`config.mk`:
```
export PLATFORM = asap7
export DESIGN_NAME = mult_unit
export DESIGN_NICKNAME = d
export VERILOG_FILES = /design/src/rtl/mult_pkg.sv /design/src/rtl/mult_iter.sv /design/src/rtl/mult_unit.sv
export SDC_FILE = /design/constraint.sdc
export NUM_CORES = 1
export LEC_CHECK = 0
export BUFFER_PORTS_ARGS = -buffer_cell BUFx2_ASAP7_75t_R
export CAP_MARGIN = 20
export CORE_ASPECT_RATIO = 0.7
export CORE_MARGIN = 0.75
export CORE_UTILIZATION = 53
export CORNER = BC
export DETAILED_ROUTE_END_ITERATION = 6
export PLACE_DENSITY_LB_ADDON = 0.1
export SYNTH_ARGS = -nofsm -noshare
export SYNTH_HDL_FRONTEND = slang
export SYNTH_SLANG_ARGS = --single-unit
```
`constraint.sdc`:
```
# times in ps, capacitances in fF
create_clock -name clk -period 520 [get_ports clk]
set_clock_uncertainty 10 [all_clocks]
set_input_delay 26 -clock clk [delete_from_list [all_inputs] [get_ports clk]]
set_output_delay 26 -clock clk [all_outputs]
set_load 0.5 [all_outputs]
```
`src/rtl/mult_pkg.sv`:
```
// Shared types and constants for the HI/LO multiply unit.
// Func encodings follow the MIPS SPECIAL and SPECIAL2 opcode tables.
package mult_pkg;

   typedef enum logic [1:0] {
      IDLE,
      CALC,
      FIN
   } state_t;

   typedef enum logic [1:0] {
      MC_MULT,
      MC_MADD,
      MC_MSUB,
      MC_MUL
   } op_class_t;

   localparam int ITER_COUNT = 32;

   // SPECIAL class (MULOp low)
   localparam logic [5:0] FUNC_MTHI  = 6'h11;
   localparam logic [5:0] FUNC_MTLO  = 6'h13;
   localparam logic [5:0] FUNC_MULT  = 6'h18;
   localparam logic [5:0] FUNC_MULTU = 6'h19;
   // SPECIAL2 class (MULOp high)
   localparam logic [5:0] FUNC_MADD  = 6'h00;
   localparam logic [5:0] FUNC_MADDU = 6'h01;
   localparam logic [5:0] FUNC_MUL   = 6'h02;
   localparam logic [5:0] FUNC_MSUB  = 6'h04;
   localparam logic [5:0] FUNC_MSUBU = 6'h05;

   // 0x80000000 maps onto itself, which is exactly the unsigned magnitude.
   function automatic logic [31:0] abs32(input logic [31:0] v);
      return v[31] ? (~v + 32'd1) : v;
   endfunction

endpackage

```
`src/rtl/mult_iter.sv`:
```
// Unsigned shift-add multiplier over operands latched on load.
// With MULT_SINGLE_CYCLE_EN the product is formed in one step at load.
module mult_iter #(
   parameter int WIDTH = 32
) (
   input  logic               clk,
   input  logic               rst,
   input  logic               i_load,
   input  logic               i_step,
   input  logic [WIDTH-1:0]   i_a,
   input  logic [WIDTH-1:0]   i_b,
   output logic [2*WIDTH-1:0] o_prod
);

`ifdef MULT_SINGLE_CYCLE_EN
   logic [2*WIDTH-1:0] r_acc;
   logic               w_unused_step;

   assign w_unused_step = i_step;

   always_ff @(posedge clk or posedge rst) begin
      if (rst) begin
         r_acc <= '0;
      end else if (i_load) begin
         r_acc <= {{WIDTH{1'b0}}, i_a} * {{WIDTH{1'b0}}, i_b};
      end
   end
`else
   logic [2*WIDTH-1:0] r_mcand;
   logic [WIDTH-1:0]   r_mplier;
   logic [2*WIDTH-1:0] r_acc;

   // One multiplier bit per step, LSB first, multiplicand shifting left.
   always_ff @(posedge clk or posedge rst) begin
      if (rst) begin
         r_mcand  <= '0;
         r_mplier <= '0;
         r_acc    <= '0;
      end else if (i_load) begin
         r_mcand  <= {{WIDTH{1'b0}}, i_a};
         r_mplier <= i_b;
         r_acc    <= '0;
      end else if (i_step) begin
         if (r_mplier[0]) r_acc <= r_acc + r_mcand;
         r_mcand  <= r_mcand << 1;
         r_mplier <= r_mplier >> 1;
      end
   end
`endif

   assign o_prod = r_acc;

endmodule

```
`src/rtl/mult_unit.sv`:
```
// Execute-stage multiply unit owning HI/LO; 33-cycle iterative by default,
// single-cycle when MULT_SINGLE_CYCLE_EN is defined.
module mult_unit
   import mult_pkg::*;
#(
   parameter int WIDTH = 32
) (
   input  logic             clk,
   input  logic             rst,
   input  logic             Start,
   input  logic             MULOp,
   input  logic [5:0]       Func,
   input  logic [WIDTH-1:0] A,
   input  logic [WIDTH-1:0] B,
   output logic [WIDTH-1:0] Hi,
   output logic [WIDTH-1:0] Lo,
   output logic [WIDTH-1:0] MulOut,
   output logic             MulValid,
   output logic             Busy,
   output state_t           o_dbg_state
);

   state_t             r_state;
   logic [4:0]         r_cnt;
   op_class_t          r_class;
   logic               r_neg;
   logic [WIDTH-1:0]   r_hi, r_lo, r_mulout;
   logic               r_mulvalid, r_busy;

   logic               w_is_mul, w_signed, w_mthi, w_mtlo, w_accept, w_neg;
   op_class_t          w_class;
   logic [WIDTH-1:0]   w_op_a, w_op_b;
   logic [2*WIDTH-1:0] w_prod, w_prod_s, w_hilo;

   always_comb begin
      w_is_mul = 1'b0;
      w_signed = 1'b0;
      w_mthi   = 1'b0;
      w_mtlo   = 1'b0;
      w_class  = MC_MULT;
      if (!MULOp) begin
         case (Func)
            FUNC_MULT:  begin w_is_mul = 1'b1; w_signed = 1'b1; end
            FUNC_MULTU: w_is_mul = 1'b1;
            FUNC_MTHI:  w_mthi = 1'b1;
            FUNC_MTLO:  w_mtlo = 1'b1;
            default:    ;
         endcase
      end else begin
         case (Func)
            FUNC_MADD:  begin w_is_mul = 1'b1; w_signed = 1'b1; w_class = MC_MADD; end
            FUNC_MADDU: begin w_is_mul = 1'b1; w_class = MC_MADD; end
            FUNC_MSUB:  begin w_is_mul = 1'b1; w_signed = 1'b1; w_class = MC_MSUB; end
            FUNC_MSUBU: begin w_is_mul = 1'b1; w_class = MC_MSUB; end
            FUNC_MUL:   begin w_is_mul = 1'b1; w_signed = 1'b1; w_class = MC_MUL; end
            default:    ;
         endcase
      end
   end

   assign w_accept = Start && !r_busy && (r_state == IDLE);
   assign w_neg    = w_signed && (A[WIDTH-1] ^ B[WIDTH-1]);
   assign w_op_a   = w_signed ? abs32(A) : A;
   assign w_op_b   = w_signed ? abs32(B) : B;

   mult_iter #(.WIDTH(WIDTH)) u_iter (
      .clk    (clk),
      .rst    (rst),
      .i_load (w_accept && w_is_mul),
      .i_step (r_state == CALC),
      .i_a    (w_op_a),
      .i_b    (w_op_b),
      .o_prod (w_prod)
   );

   assign w_prod_s = r_neg ? (~w_prod + 64'd1) : w_prod;
   assign w_hilo   = {r_hi, r_lo};

   always_ff @(posedge clk or posedge rst) begin
      if (rst) begin
         r_state    <= IDLE;
         r_cnt      <= '0;
         r_class    <= MC_MULT;
         r_neg      <= 1'b0;
         r_hi       <= '0;
         r_lo       <= '0;
         r_mulout   <= '0;
         r_mulvalid <= 1'b0;
         r_busy     <= 1'b0;
      end else begin
         r_mulvalid <= 1'b0;
         case (r_state)
            IDLE: begin
               if (w_accept) begin
                  if (w_is_mul) begin
                     r_class <= w_class;
                     r_neg   <= w_neg;
                     r_busy  <= 1'b1;
                     r_cnt   <= '0;
`ifdef MULT_SINGLE_CYCLE_EN
                     r_state <= FIN;
`else
                     r_state <= CALC;
`endif
                  end else if (w_mthi) begin
                     r_hi <= A;
                  end else if (w_mtlo) begin
                     r_lo <= A;
                  end
               end
            end
            CALC: begin
               r_cnt <= r_cnt + 5'd1;
               if (r_cnt == 5'(ITER_COUNT - 1)) r_state <= FIN;
            end
            FIN: begin
               case (r_class)
                  MC_MULT: {r_hi, r_lo} <= w_prod_s;
                  MC_MADD: {r_hi, r_lo} <= w_hilo + w_prod_s;
                  MC_MSUB: {r_hi, r_lo} <= w_hilo - w_prod_s;
                  MC_MUL: begin
                     r_mulout   <= w_prod_s[WIDTH-1:0];
                     r_mulvalid <= 1'b1;
                  end
                  default: ;
               endcase
               r_busy  <= 1'b0;
               r_cnt   <= '0;
               r_state <= IDLE;
            end
            default: r_state <= IDLE;
         endcase
      end
   end

   assign Hi          = r_hi;
   assign Lo          = r_lo;
   assign MulOut      = r_mulout;
   assign MulValid    = r_mulvalid;
   assign Busy        = r_busy;
   assign o_dbg_state = r_state;

endmodule

```
# Yosys cells after proc, flatten, opt, wreduce, memory -nomap -nowiden
# Cells that the tools add are included.
# totals
ff_bits,268
output_inout_bits,100
elab_cells,117
# op_classes
n_addsub,7
eq_ne,22
mux,47
bitwise,4
n_reduce_logical,25
# ops
op,count
$mux 32,13
$mux 64,6
$pmux 32 s3,2
$add 64x64->64,2
$pmux 32 s2,2
$add 32x1->32 const B,2
$add 64x1->64 const B,1
$not 32->32,2
$not 64->64,1
$sub 64x64->64,1
$eq 6x5->1 const B,4
$pmux 5 s3,1
$mux 1,14
$ne 2x2->1 const B,7
$eq 6x3->1 const B,2
$reduce_and 3->1,4
$mux 5,2
$mux 2,4
$eq 2x2->1 const B,3
$eq 6x1->1 const B,1
$eq 6x2->1 const B,1
$logic_not 6->1,1
$pmux 2 s3,1
$reduce_and 6->1,1
other kinds (17),27

# Longest topological paths before layout
# Gate-level depths: netlist of run 1.
# depth
depth_word,8
depth_mapped,19
depth_no_buf,17

# Modules after synthesis
# From an unflattened synthesis of run 1, not the netlist that was laid out.
# hier_totals
cells_unflattened,4509
hier_area_um2,542.726
# by_module_without_submodules
module,n_inst,cells_per_inst,area_per_inst_um2,seq_area_each_um2
mult_unit,1,2770,325.528,40.941
mult_iter,1,1739,217.198,60.653

# Worst setup path after synthesis of run 1
# OpenSTA, ideal clock, no wires.
# synth_path
path_type,register -> register
from,"register u_iter.r_acc[2], in the netlist u_iter.o_prod[2]"
to,"register r_hi[24], in the netlist Hi[24]"
t_arrival_ps,438.3
setup_slack_ps,56.8
stages_incl_launch_ff,18
n_path_buf,3
period_less_slack_ps,463.2
path_cell_list,DFFASRHQNx1 -> BUFx3 -> AND4x1 -> BUFx3 -> BUFx3 -> NAND2x1 -> OR5x1 -> NAND3x1 -> XNOR2x2 -> OR4x1 -> OR2x2 -> OR5x1 -> AOI21x1 -> OR3x1 -> AO221x1 -> XNOR2x2 -> AOI22x1 -> AO221x1
# synth_between
elab_chain_len,6
word_cells_on_any_way,7
# synth_lines
item,line,text
start: declaration,mult_iter.sv:31,logic [2*WIDTH-1:0] r_acc;
start signal: assignment,mult_iter.sv:44,if (r_mplier[0]) r_acc <= r_acc + r_mcand;
$not 64->64,mult_unit.sv:76,assign w_prod_s = r_neg ? (~w_prod + 64'd1) : w_prod;
$add 64x1->64,mult_unit.sv:76,
$mux 64 (*),mult_unit.sv:76,
$sub 64x64->64 or $add 64x64->64 (tied branches),"mult_unit.sv:120, mult_unit.sv:119",
$pmux 32 s3 (*),mult_unit.sv:117,case (r_class)
$pmux 32 s2 (*),mult_unit.sv:92,case (r_state)
end signal: assignment,mult_unit.sv:118,"MC_MULT: {r_hi, r_lo} <= w_prod_s;"
end signal: assignment,mult_unit.sv:119,"MC_MADD: {r_hi, r_lo} <= w_hilo + w_prod_s;"
end signal: assignment,mult_unit.sv:120,"MC_MSUB: {r_hi, r_lo} <= w_hilo - w_prod_s;"
end: declaration,mult_unit.sv:27,"logic [WIDTH-1:0] r_hi, r_lo, r_mulout;"
# Mark *: on every way between the ends. The rest lies on a longest branch, timed or not.
# A chain may end at the register's enable or synchronous reset.

# Worst setup path after layout of run 1
# layout_path
from,"register u_iter.r_acc[15], in the netlist u_iter.o_prod[15]"
to,"register r_hi[28], in the netlist Hi[28]"
# Same word-level chain as after synthesis.

==> impl_metrics.toml, run 1 <==
[outcome]
status = "finished, violations left"
violations = "hold timing"

[timing]
slew_violations = 0
worstMarginPinSlew_ps = 254
relSlewSlack = 0.206
hold_ws_ps = -0.190
min_period_over_period = 0.978
fin_setup_tns_ps = 0
min_period_ps = 508
finalHoldViolCount = 1
rsz0062_at_grt = "false"
finalSetupViolations = 0
max_clock_freq_mhz = 1970

[placed_design]
placed_area_um2 = 552
gp_congestion = 0.685
placed_cells = 4817
portBuffers = 173
hpwl_um = 13100

[worst_setup_path]
worst_ep_arrival_time_ps = 562
startpoint_type = "register"
critPathRequiredTime_ps = 574
path_max_fanout = 16
end_kind = "register"
path_class = "reg -> reg"

[drt]
ant_nets = 0
avgViaCountPerCell = 9.21
drc_errors = 0
vias = 46553
wl_um = 16800
drt-pass1-iter-count = 5
wl_per_cell_um = 3.33
drt-initial-drc-count = 1250

[clock_tree]
clk_pin_slew_ps = 15
clockBufferDepth = 3
clock-sinks = 268
cts_tree = "built"
cts_buffers = 17
clock_latency_ps = 74
htree_levels = 1
cts_resized = 0
cts_setup_buffers = 0
cts_root_buffer = "BUFx8"

[global_route]
grt_pass1_wl_um = 24000
grt_max_degree = 107
grt.total_usage = 0.179
overflow = 0
first_global_vias = 38598

[die]
core_um2 = 987
die_area_um2 = 1090
ioPinCount = 174
die_h_um = 27.9
num_rows = 97
chipWidth_um = 39.2
start_util = 0.535

[hold_path]
hold_class = "in -> async"

[synth]
synthTopCellsByCount = "AO21x1 (340), XNOR2x2 (306), OA21x2 (304)"
synth_ff_type = "DFFASRHQNx1"
syn-instance-count = 4282
synth_area_leaders = "DFFASRHQNx1 (19%), XNOR2x2 (9.3%), OA21x2 (5.9%)"
synth.most_common_cell = "AO21x1"
seq_area_frac_synth = 0.192
netlist_area_um2 = 528
synth_top_area_frac = 0.192
synth_top_area_cell = "DFFASRHQNx1"
synth_cell_types = 46
ys_ff_latch = 268
yosysWarnings = 1
synthArstFlopShare = 1.00
avgSynthCellArea_um2 = 0.123

[final_layout]
fin_nets = 4881
fin_cells = 5055
regArea_um2 = 102
antenna_cells = 0
finalInstanceArea_um2 = 574
fillers = 5585
drive_gt1_frac = 0.441
multi_input_area_um2 = 391
area_growth_pct = 8.79

[power]
intPower_uw = 6760
combPwrFrac = 0.821
total_leakage_power_uw = 0.367
netSwitchingFraction = 0.481
p_clk_frac = 0.047
ir_drop_v = 0.00852
powerDensity_nw_per_um2 = 22700
p_sw_uw = 6280
seq_power_share = 0.132

[flow_run]
drv_cap = 0
-- routing by layer --
metal	track usage	vias up	routed length, um
M7	0	-	0
M6	0	0	8
M5	0.0308	12	535
M4	0.0647	416	2610
M3	0.358	4053	7950
M2	0.417	25758	5750
M1	-	16314	-
-- critical path, stage by stage (launching register included) --
cell,delay (ps)
DFFASRHQNx1,60
AND4x1,28
AND4x1,56
BUFx6f,29
OR4x1,19
AND4x1,39
AND3x1,32
AND4x1,28
AO32x1,21
AO211x2,24
AO211x2,28
AO221x1,28
AO21x1,17
XNOR2x2,24
AO221x1,21
OA211x2,26
-- through the flow --
step	utilization	hold WS, ps	setup slack [ps]	power, uW
3_3_place_gp	0.559	27.2	27.5	12200
6_report	0.582	-0.190	11.7	13000
5_1_grt	0.582	2.65	9.05	13300
4_1_cts	0.581	0.0588	26.6	12900
2_1_floorplan	-	20.4	56.8	10800
3_5_place_dp	0.559	27.4	25.2	12200
-- state kept, by name, summed over array words and instances, names as in the netlist --
register	flops
u_iter.o_prod	64
Lo	32
r_cnt	5
u_iter.r_mcand	64
Busy	1
Hi	32
r_neg	1
MulValid	1
MulOut	32
r_class	2
o_dbg_state	2
u_iter.r_mplier	32
-- cell usage in the layout, fill, tap and decap left out, drive strengths merged, types with 35 or more instances in the layout --
cell | Yosys | layout
OR4 | 81 | 81
AO32 | 37 | 37
XOR2 | 107 | 107
OR3 | 200 | 200
AOI22 | 45 | 45
INV | 293 | 301
AND4 | 127 | 127
TIEHI | 1 | 268
AND2 | 253 | 253
AND5 | 41 | 41
NAND3 | 38 | 38
MAJ | 168 | 168
AO31 | 38 | 38
NAND2 | 239 | 239
NOR2 | 99 | 99
DFFASRHQN | 268 | 268
OA211 | 125 | 125
OA21 | 304 | 304
OR2 | 156 | 156
BUF | 301 | 554
AO21 | 341 | 341
AND3 | 178 | 178
OAI21 | 148 | 148
AO221 | 74 | 74
AOI21 | 91 | 91
OA222 | 35 | 35
XNOR2 | 306 | 306
-- kinds of logic after synthesis --
logic type               Yosys count  synth area share
adder cells (fa/ha/maj)          171            0.0429
flip-flops                       268             0.192
AO/OA/AOI/OAI                   1368             0.311
XOR/XNOR                         413             0.125
buffers and inverters            594            0.0666
AND/OR/NAND/NOR                 1467             0.262
other                              1         0.0000829
-- path summary, 6_finish.rpt --
| kind | startpoint | endpoint | slack (ps) | depth (start not counted) |
|---|---|---|---|---|
| max reg2reg | u_iter.o_prod[15] | Hi[28] | 12 | 15 |
| min in group clk | A[2] | Lo[2] | 5 | 6 |
| max in group asynchronous | rst | Hi[1] | 419 | 8 |
| min | rst | u_iter.r_mcand[62] | -0.2 | 6 |
| min reg2reg | u_iter.r_mplier[26] | u_iter.r_mplier[26] | 27 | 1 |
| max | u_iter.o_prod[15] | Hi[28] | 12 | 15 |
-- area by class of cell --
type	instances	area share
sequential	268	0.177
tie	268	0.0204
multi-input combinational	3419	0.681
timing repair buffer	537	0.0757
clock buffer	17	0.00873
inverter	293	0.0224
clock inverter	10	0.00239
tap	243	0.0123
-- power by group through the flow --
stage | Clock, uW | Combinational (uW) | Sequential, uW
after floorplan | 0 | 9380 | 1460
after detailed placement | 0 | 10500 | 1720
final | 615 | 10700 | 1720
after CTS | 615 | 10500 | 1710
after global routing | 640 | 11000 | 1740
after global placement | 0 | 10400 | 1720
-- repair_timing --
action	in CTS	in global routing
hold buffers	208	0
hold endpoints to repair	190	0
setup endpoints to repair	0	0
No activity file was read; power rests on OpenSTA's default activity.
==> run 2, diff against run 1 <==
--- a/config.mk
+++ b/config.mk
@@ -13,6 +13,7 @@
 export CORNER = BC
 export DETAILED_ROUTE_END_ITERATION = 6
 export PLACE_DENSITY_LB_ADDON = 0.1
+export RECOVER_POWER = 50
 export SYNTH_ARGS = -nofsm -noshare
 export SYNTH_HDL_FRONTEND = slang
 export SYNTH_SLANG_ARGS = --single-unit
==> run 2 against run 1 <==
The flow finishes with violations (slew limit). Sequential power hardly changed. Critical endpoint unchanged. Combinational power hardly changed. Core utilization is 0.080 points lower. Die area stayed put. Non-clock buffer count stayed put.
==> impl_metrics.toml, run 2 (synthesis results as in run 1) <==
[timing]
finalSetupViolations = 0
rsz0062_at_grt = "false"
relSlewSlack = -0.0566
slew_violations = 24
min_period_over_period = 0.984
fin_setup_tns_ps = 0
worstMarginPinSlew_ps = 338
final.setup.worst_slack_ps = 8.48
finalHoldViolCount = 0
min_period_ps = 512
max_clock_freq_mhz = 1950

[drt]
wl_um = 16900
drt-initial-drc-count = 1242
drc_errors = 0
ant_nets = 0
wl_per_cell_um = 3.33
avgViaCountPerCell = 9.22
vias = 46622
drt-pass1-iter-count = 5

[placed_design]
placed_cells = 4817
placed_area_um2 = 552
dp_slack_ps = 25.2
hpwl_um = 13100
portBuffers = 173
gp_congestion = 0.685

[die]
start_util = 0.535
chipWidth_um = 39.2
core_um2 = 987
die_area_um2 = 1090
ioPinCount = 174
num_rows = 97
die_h_um = 27.9

[flow_run]
drv_cap = 0

[final_layout]
regArea_um2 = 102
layout_commonest_cell = "BUFx2"
multi_input_area_um2 = 391
fin_cells = 5055
final_cell_mix = "BUFx2 (387), AO21x1 (340), XNOR2x2 (306)"
area_growth_pct = 8.64
fillers = 5590
finalInstanceArea_um2 = 574
drive_gt1_frac = 0.441
fin_nets = 4881
antenna_cells = 0

[clock_tree]
htree_levels = 1
clock_latency_ps = 74
clk_pin_slew_ps = 16
clockBufferDepth = 3
cts_setup_buffers = 0
cts_buffers = 17
cts_tree = "built"
cts_resized = 0
clock-sinks = 268
cts_root_buffer = "BUFx8"

[hold_path]
min_path_cells = 6
hold_class = "in -> reg"

[global_route]
grtUsagem2 = 0.417
first_global_vias = 38598
overflow = 0
grt.total_usage = 0.179
grtUsagem4 = 0.0647
grt_busiest_layer = "M2"
grt_pass1_wl_um = 24000
grt_max_degree = 107
m3_usage = 0.358

[worst_setup_path]
path_class = "reg -> reg"
cp_top_family = "simple AND/OR/NAND/NOR gates"
crit_slowest_cell = "DFFASRHQNx1"
slowest_delay_ps = 60
r2r_cells = 15
worst_ep_arrival_time_ps = 565
path_buf_inv = 1
cp_common_cell = "AND4x1"
crit_chain = "AND4x1 -> AND4x1 -> BUFx6f -> OR4x1 -> AND4x1 -> AND3x1 -> AND4x1 -> AO32x1 -> AO211x2 -> AO211x2 -> AO221x1 -> AO21x1 -> XNOR2x2 -> AO221x1 -> OA211x2"
startpoint_type = "register"
cp.depth = 15
critPathRequiredTime_ps = 574
end_kind = "register"
path_max_fanout = 16

[power]
power.total_uw = 13000
powerDensity_nw_per_um2 = 22700
ir_drop_v = 0.00849
total_leakage_power_uw = 0.366

[outcome]
violations = "slew limit"
status = "finished, violations left"
[run 2: cell count changes in the layout (fill, tap and decap cells not counted)]
cell     change
BUFx16f      -2
BUFx2        +6
BUFx3        -1
BUFx6f       -3
INVx1        +1
INVx5        -1
[run 2: final timing paths]
path / start / end / slack (ps)
worst max-delay path: u_iter.o_prod[15] / Hi[28] / 8
worst min register to register: u_iter.r_mplier[26] / u_iter.r_mplier[26] / 27
worst max register to register: u_iter.o_prod[15] / Hi[28] / 8
min in group asynchronous: rst / u_iter.r_mcand[59] / 22
max in group asynchronous: rst / Hi[1] / 337
worst min-delay path: A[2] / Lo[2] / 5
[run 2: repair_timing]
item / CTS / global route
hold endpoints to repair: 190 / 0
setup endpoints to repair: 0 / 0
hold buffers: 208 / 0
[run 2: worst register-to-register path: stages, from the launching register on]
cell         delay (ps)
DFFASRHQNx1          60
AND4x1               28
AND4x1               57
BUFx6f               31
OR4x1                23
AND4x1               39
AND3x1               33
AND4x1               28
AO32x1               21
AO211x2              24
AO211x2              30
AO221x1              30
AO21x1               18
XNOR2x2              25
AO221x1              21
OA211x2              26
[run 2: per-stage QoR]
step / utilization / hold WS [ps]
2_1_floorplan: - / 20.4
4_1_cts: 0.581 / 0.0588
5_1_grt: 0.581 / 2.65
3_3_place_gp: 0.559 / 27.2
3_5_place_dp: 0.559 / 27.4
6_report: 0.581 / 5.09
[run 2: power by group]
part           internal (uW)  leakage [uW]  switching (uW)
registers               1150        0.0304             563
logic                   5320         0.330            5390
clock network            287       0.00580             327
[run 2: cell type report]
class | count | area share
clock inverters | 10 | 0.00239
repair buffers | 537 | 0.0745
inverters | 293 | 0.0223
well taps | 243 | 0.0124
multi-input cells | 3419 | 0.682
flip-flops and latches | 268 | 0.177
clock buffers | 17 | 0.00874
tie cells | 268 | 0.0204
[run 2: metal layers]
layer	wire length [um]	up-vias
M7	0	-
M4	2610	410
M2	5760	25943
M5	510	8
M6	5	0
M3	7980	3947
M1	-	16314
==> run 3, diff against run 2 <==
--- a/config.mk
+++ b/config.mk
@@ -13,7 +13,7 @@
 export CORNER = BC
 export DETAILED_ROUTE_END_ITERATION = 6
 export PLACE_DENSITY_LB_ADDON = 0.1
-export RECOVER_POWER = 50
+export RECOVER_POWER = 100
 export SYNTH_ARGS = -nofsm -noshare
 export SYNTH_HDL_FRONTEND = slang
 export SYNTH_SLANG_ARGS = --single-unit
==> run 3 against run 2 <==
The run still ends with slew limit unresolved. Sequential share of layout area barely moved. Sequential power barely moved. Critical path depth rose by 1. Global-route usage did not move. Worst hold slack got worse by 0.57 ps. Final cell count did not move. Non-clock buffer count did not move. Largest power group unchanged. Clock power barely moved. Final area fell by 0.14%.
==> impl_metrics.toml, run 3 (synthesis results as in run 1) <==
[outcome]
status = "finished, violations left"
violations = "slew limit"

[final_layout]
fin_nets = 4881
fin_cells = 5055
final_cell_mix = "BUFx2 (404), AO21x1 (340), XNOR2x2 (306)"
area_growth_pct = 8.50
layout_commonest_cell = "BUFx2"
final_util = 0.580
antenna_cells = 0
drive_gt1_frac = 0.441

[timing]
hold_ws_ps = 4.53
fin_setup_tns_ps = 0
min_period_over_period = 0.996
relSlewSlack = -0.160
worstMarginPinSlew_ps = 371
max_clock_freq_mhz = 1930
slew_violations = 119
finalSetupViolations = 0
finalHoldViolCount = 0
rsz0062_at_grt = "false"
min_period_ps = 518

[die]
start_util = 0.535
ioPinCount = 174
die_area_um2 = 1090
die_h_um = 27.9
core_um2 = 987
num_rows = 97
chipWidth_um = 39.2

[power]
ir_drop_v = 0.00853
total_leakage_power_uw = 0.364
powerDensity_nw_per_um2 = 22700
intPower_uw = 6750
seq_power_share = 0.132
netSwitchingFraction = 0.482
p_sw_uw = 6270
combPwrFrac = 0.821
p_clk_frac = 0.047

[global_route]
grt_max_degree = 107
grtUsagem2 = 0.417
overflow = 0
grt.total_usage = 0.179
first_global_vias = 38598
m3_usage = 0.358
grtUsagem4 = 0.0647
grt_pass1_wl_um = 24000
grt_busiest_layer = "M2"

[flow_run]
drv_cap = 0

[hold_path]
hold_class = "in -> reg"
min_path_cells = 6

[clock_tree]
clockBufferDepth = 3
cts_tree = "built"
cts_buffers = 17
htree_levels = 1
clock-sinks = 268
cts_root_buffer = "BUFx8"
clk_pin_slew_ps = 17
cts_resized = 0
clock_latency_ps = 74

[drt]
avgViaCountPerCell = 9.22
wl_per_cell_um = 3.33
vias = 46629
drc_errors = 0
wl_um = 16900
drt-pass1-iter-count = 5
ant_nets = 0
drt-initial-drc-count = 1229

[placed_design]
placed_cells = 4817
gp_congestion = 0.685
hpwl_um = 13100
portBuffers = 173

[worst_setup_path]
slowest_delay_ps = 52
crit_chain = "BUFx2 -> BUFx6f -> BUFx6f -> AO211x2 -> OA211x2 -> OA211x2 -> XNOR2x2 -> AND2x2 -> AND3x1 -> INVx1 -> OR5x1 -> OA21x2 -> OA211x2 -> XNOR2x2 -> AO221x1 -> OA211x2"
r2r_cells = 16
critPathRequiredTime_ps = 565
path_class = "reg -> reg"
end_kind = "register"
cp_common_cell = "OA211x2"
worst_ep_arrival_time_ps = 563
startpoint_type = "register"
crit_slowest_cell = "DFFASRHQNx1"
path_max_fanout = 39
==> run 3: cell types whose count changed in the layout (fill, tap and decap cells not counted) <==
cell     previous run  this run
AND3x1            177       178
AND3x2              1         0
BUFx16f            15        14
BUFx2             387       404
BUFx3             129       118
BUFx6f             20        15
==> run 3: final timing paths <==
kind	start	endpoint	slack [ps]
setup / recovery	r_neg	Hi[28]	2
hold / removal	A[2]	Lo[2]	5
setup reg to reg	r_neg	Hi[28]	2
hold reg to reg	u_iter.r_mplier[26]	u_iter.r_mplier[26]	27
max in group asynchronous	rst	Hi[1]	335
min in group asynchronous	rst	u_iter.r_mcand[59]	22
==> run 3: per-layer routing <==
| layer | up-vias | routed length, um |
|---|---|---|
| M7 | - | 0 |
| M6 | 0 | 9 |
| M5 | 8 | 517 |
| M4 | 409 | 2600 |
| M3 | 3971 | 7960 |
| M2 | 25927 | 5770 |
| M1 | 16314 | - |
==> run 3: stage by stage <==
step	power, uW	worst slack, ps	area, um2
global route	13300	4.87	573
finish	13000	1.99	573
floorplan	10800	56.8	540
CTS	12900	26.6	573
detailed placement	12200	25.2	552
global placement	12200	27.5	552
==> run 3: power by group through the flow <==
stage / combinational, uW / sequential (uW) / clock (uW)
4_1_cts: 10500 / 1710 / 615
3_5_place_dp: 10500 / 1720 / 0
3_3_place_gp: 10400 / 1720 / 0
5_1_grt: 10900 / 1740 / 640
2_1_floorplan: 9380 / 1460 / 0
6_report: 10700 / 1720 / 613
==> run 3: cell type report <==
type,instances,area [um2]
fillers,5601,414
multi-input cells,3419,391
tie cells,268,11.7
clock buffers,17,5.02
clock inverters,10,1.37
well taps,243,7.09
repair buffers,537,42.0
flip-flops and latches,268,102
inverters,293,12.8
==> run 3: what timing repair did <==
action / 4_1_cts / 5_1_grt
setup buffers: 0 / 0
endpoints found under the hold margin: 190 / 0
hold buffers: 208 / 0
==> run 3: worst max-delay path: cells and delay by family, from the launching register on <==
kind	cells	cell delay [ps]
AOI/OAI and AO/OA	7	170
buffers and inverters	4	104
and+or+nand+nor	3	78
xor gates and xnor gates	2	55
DFF	1	52
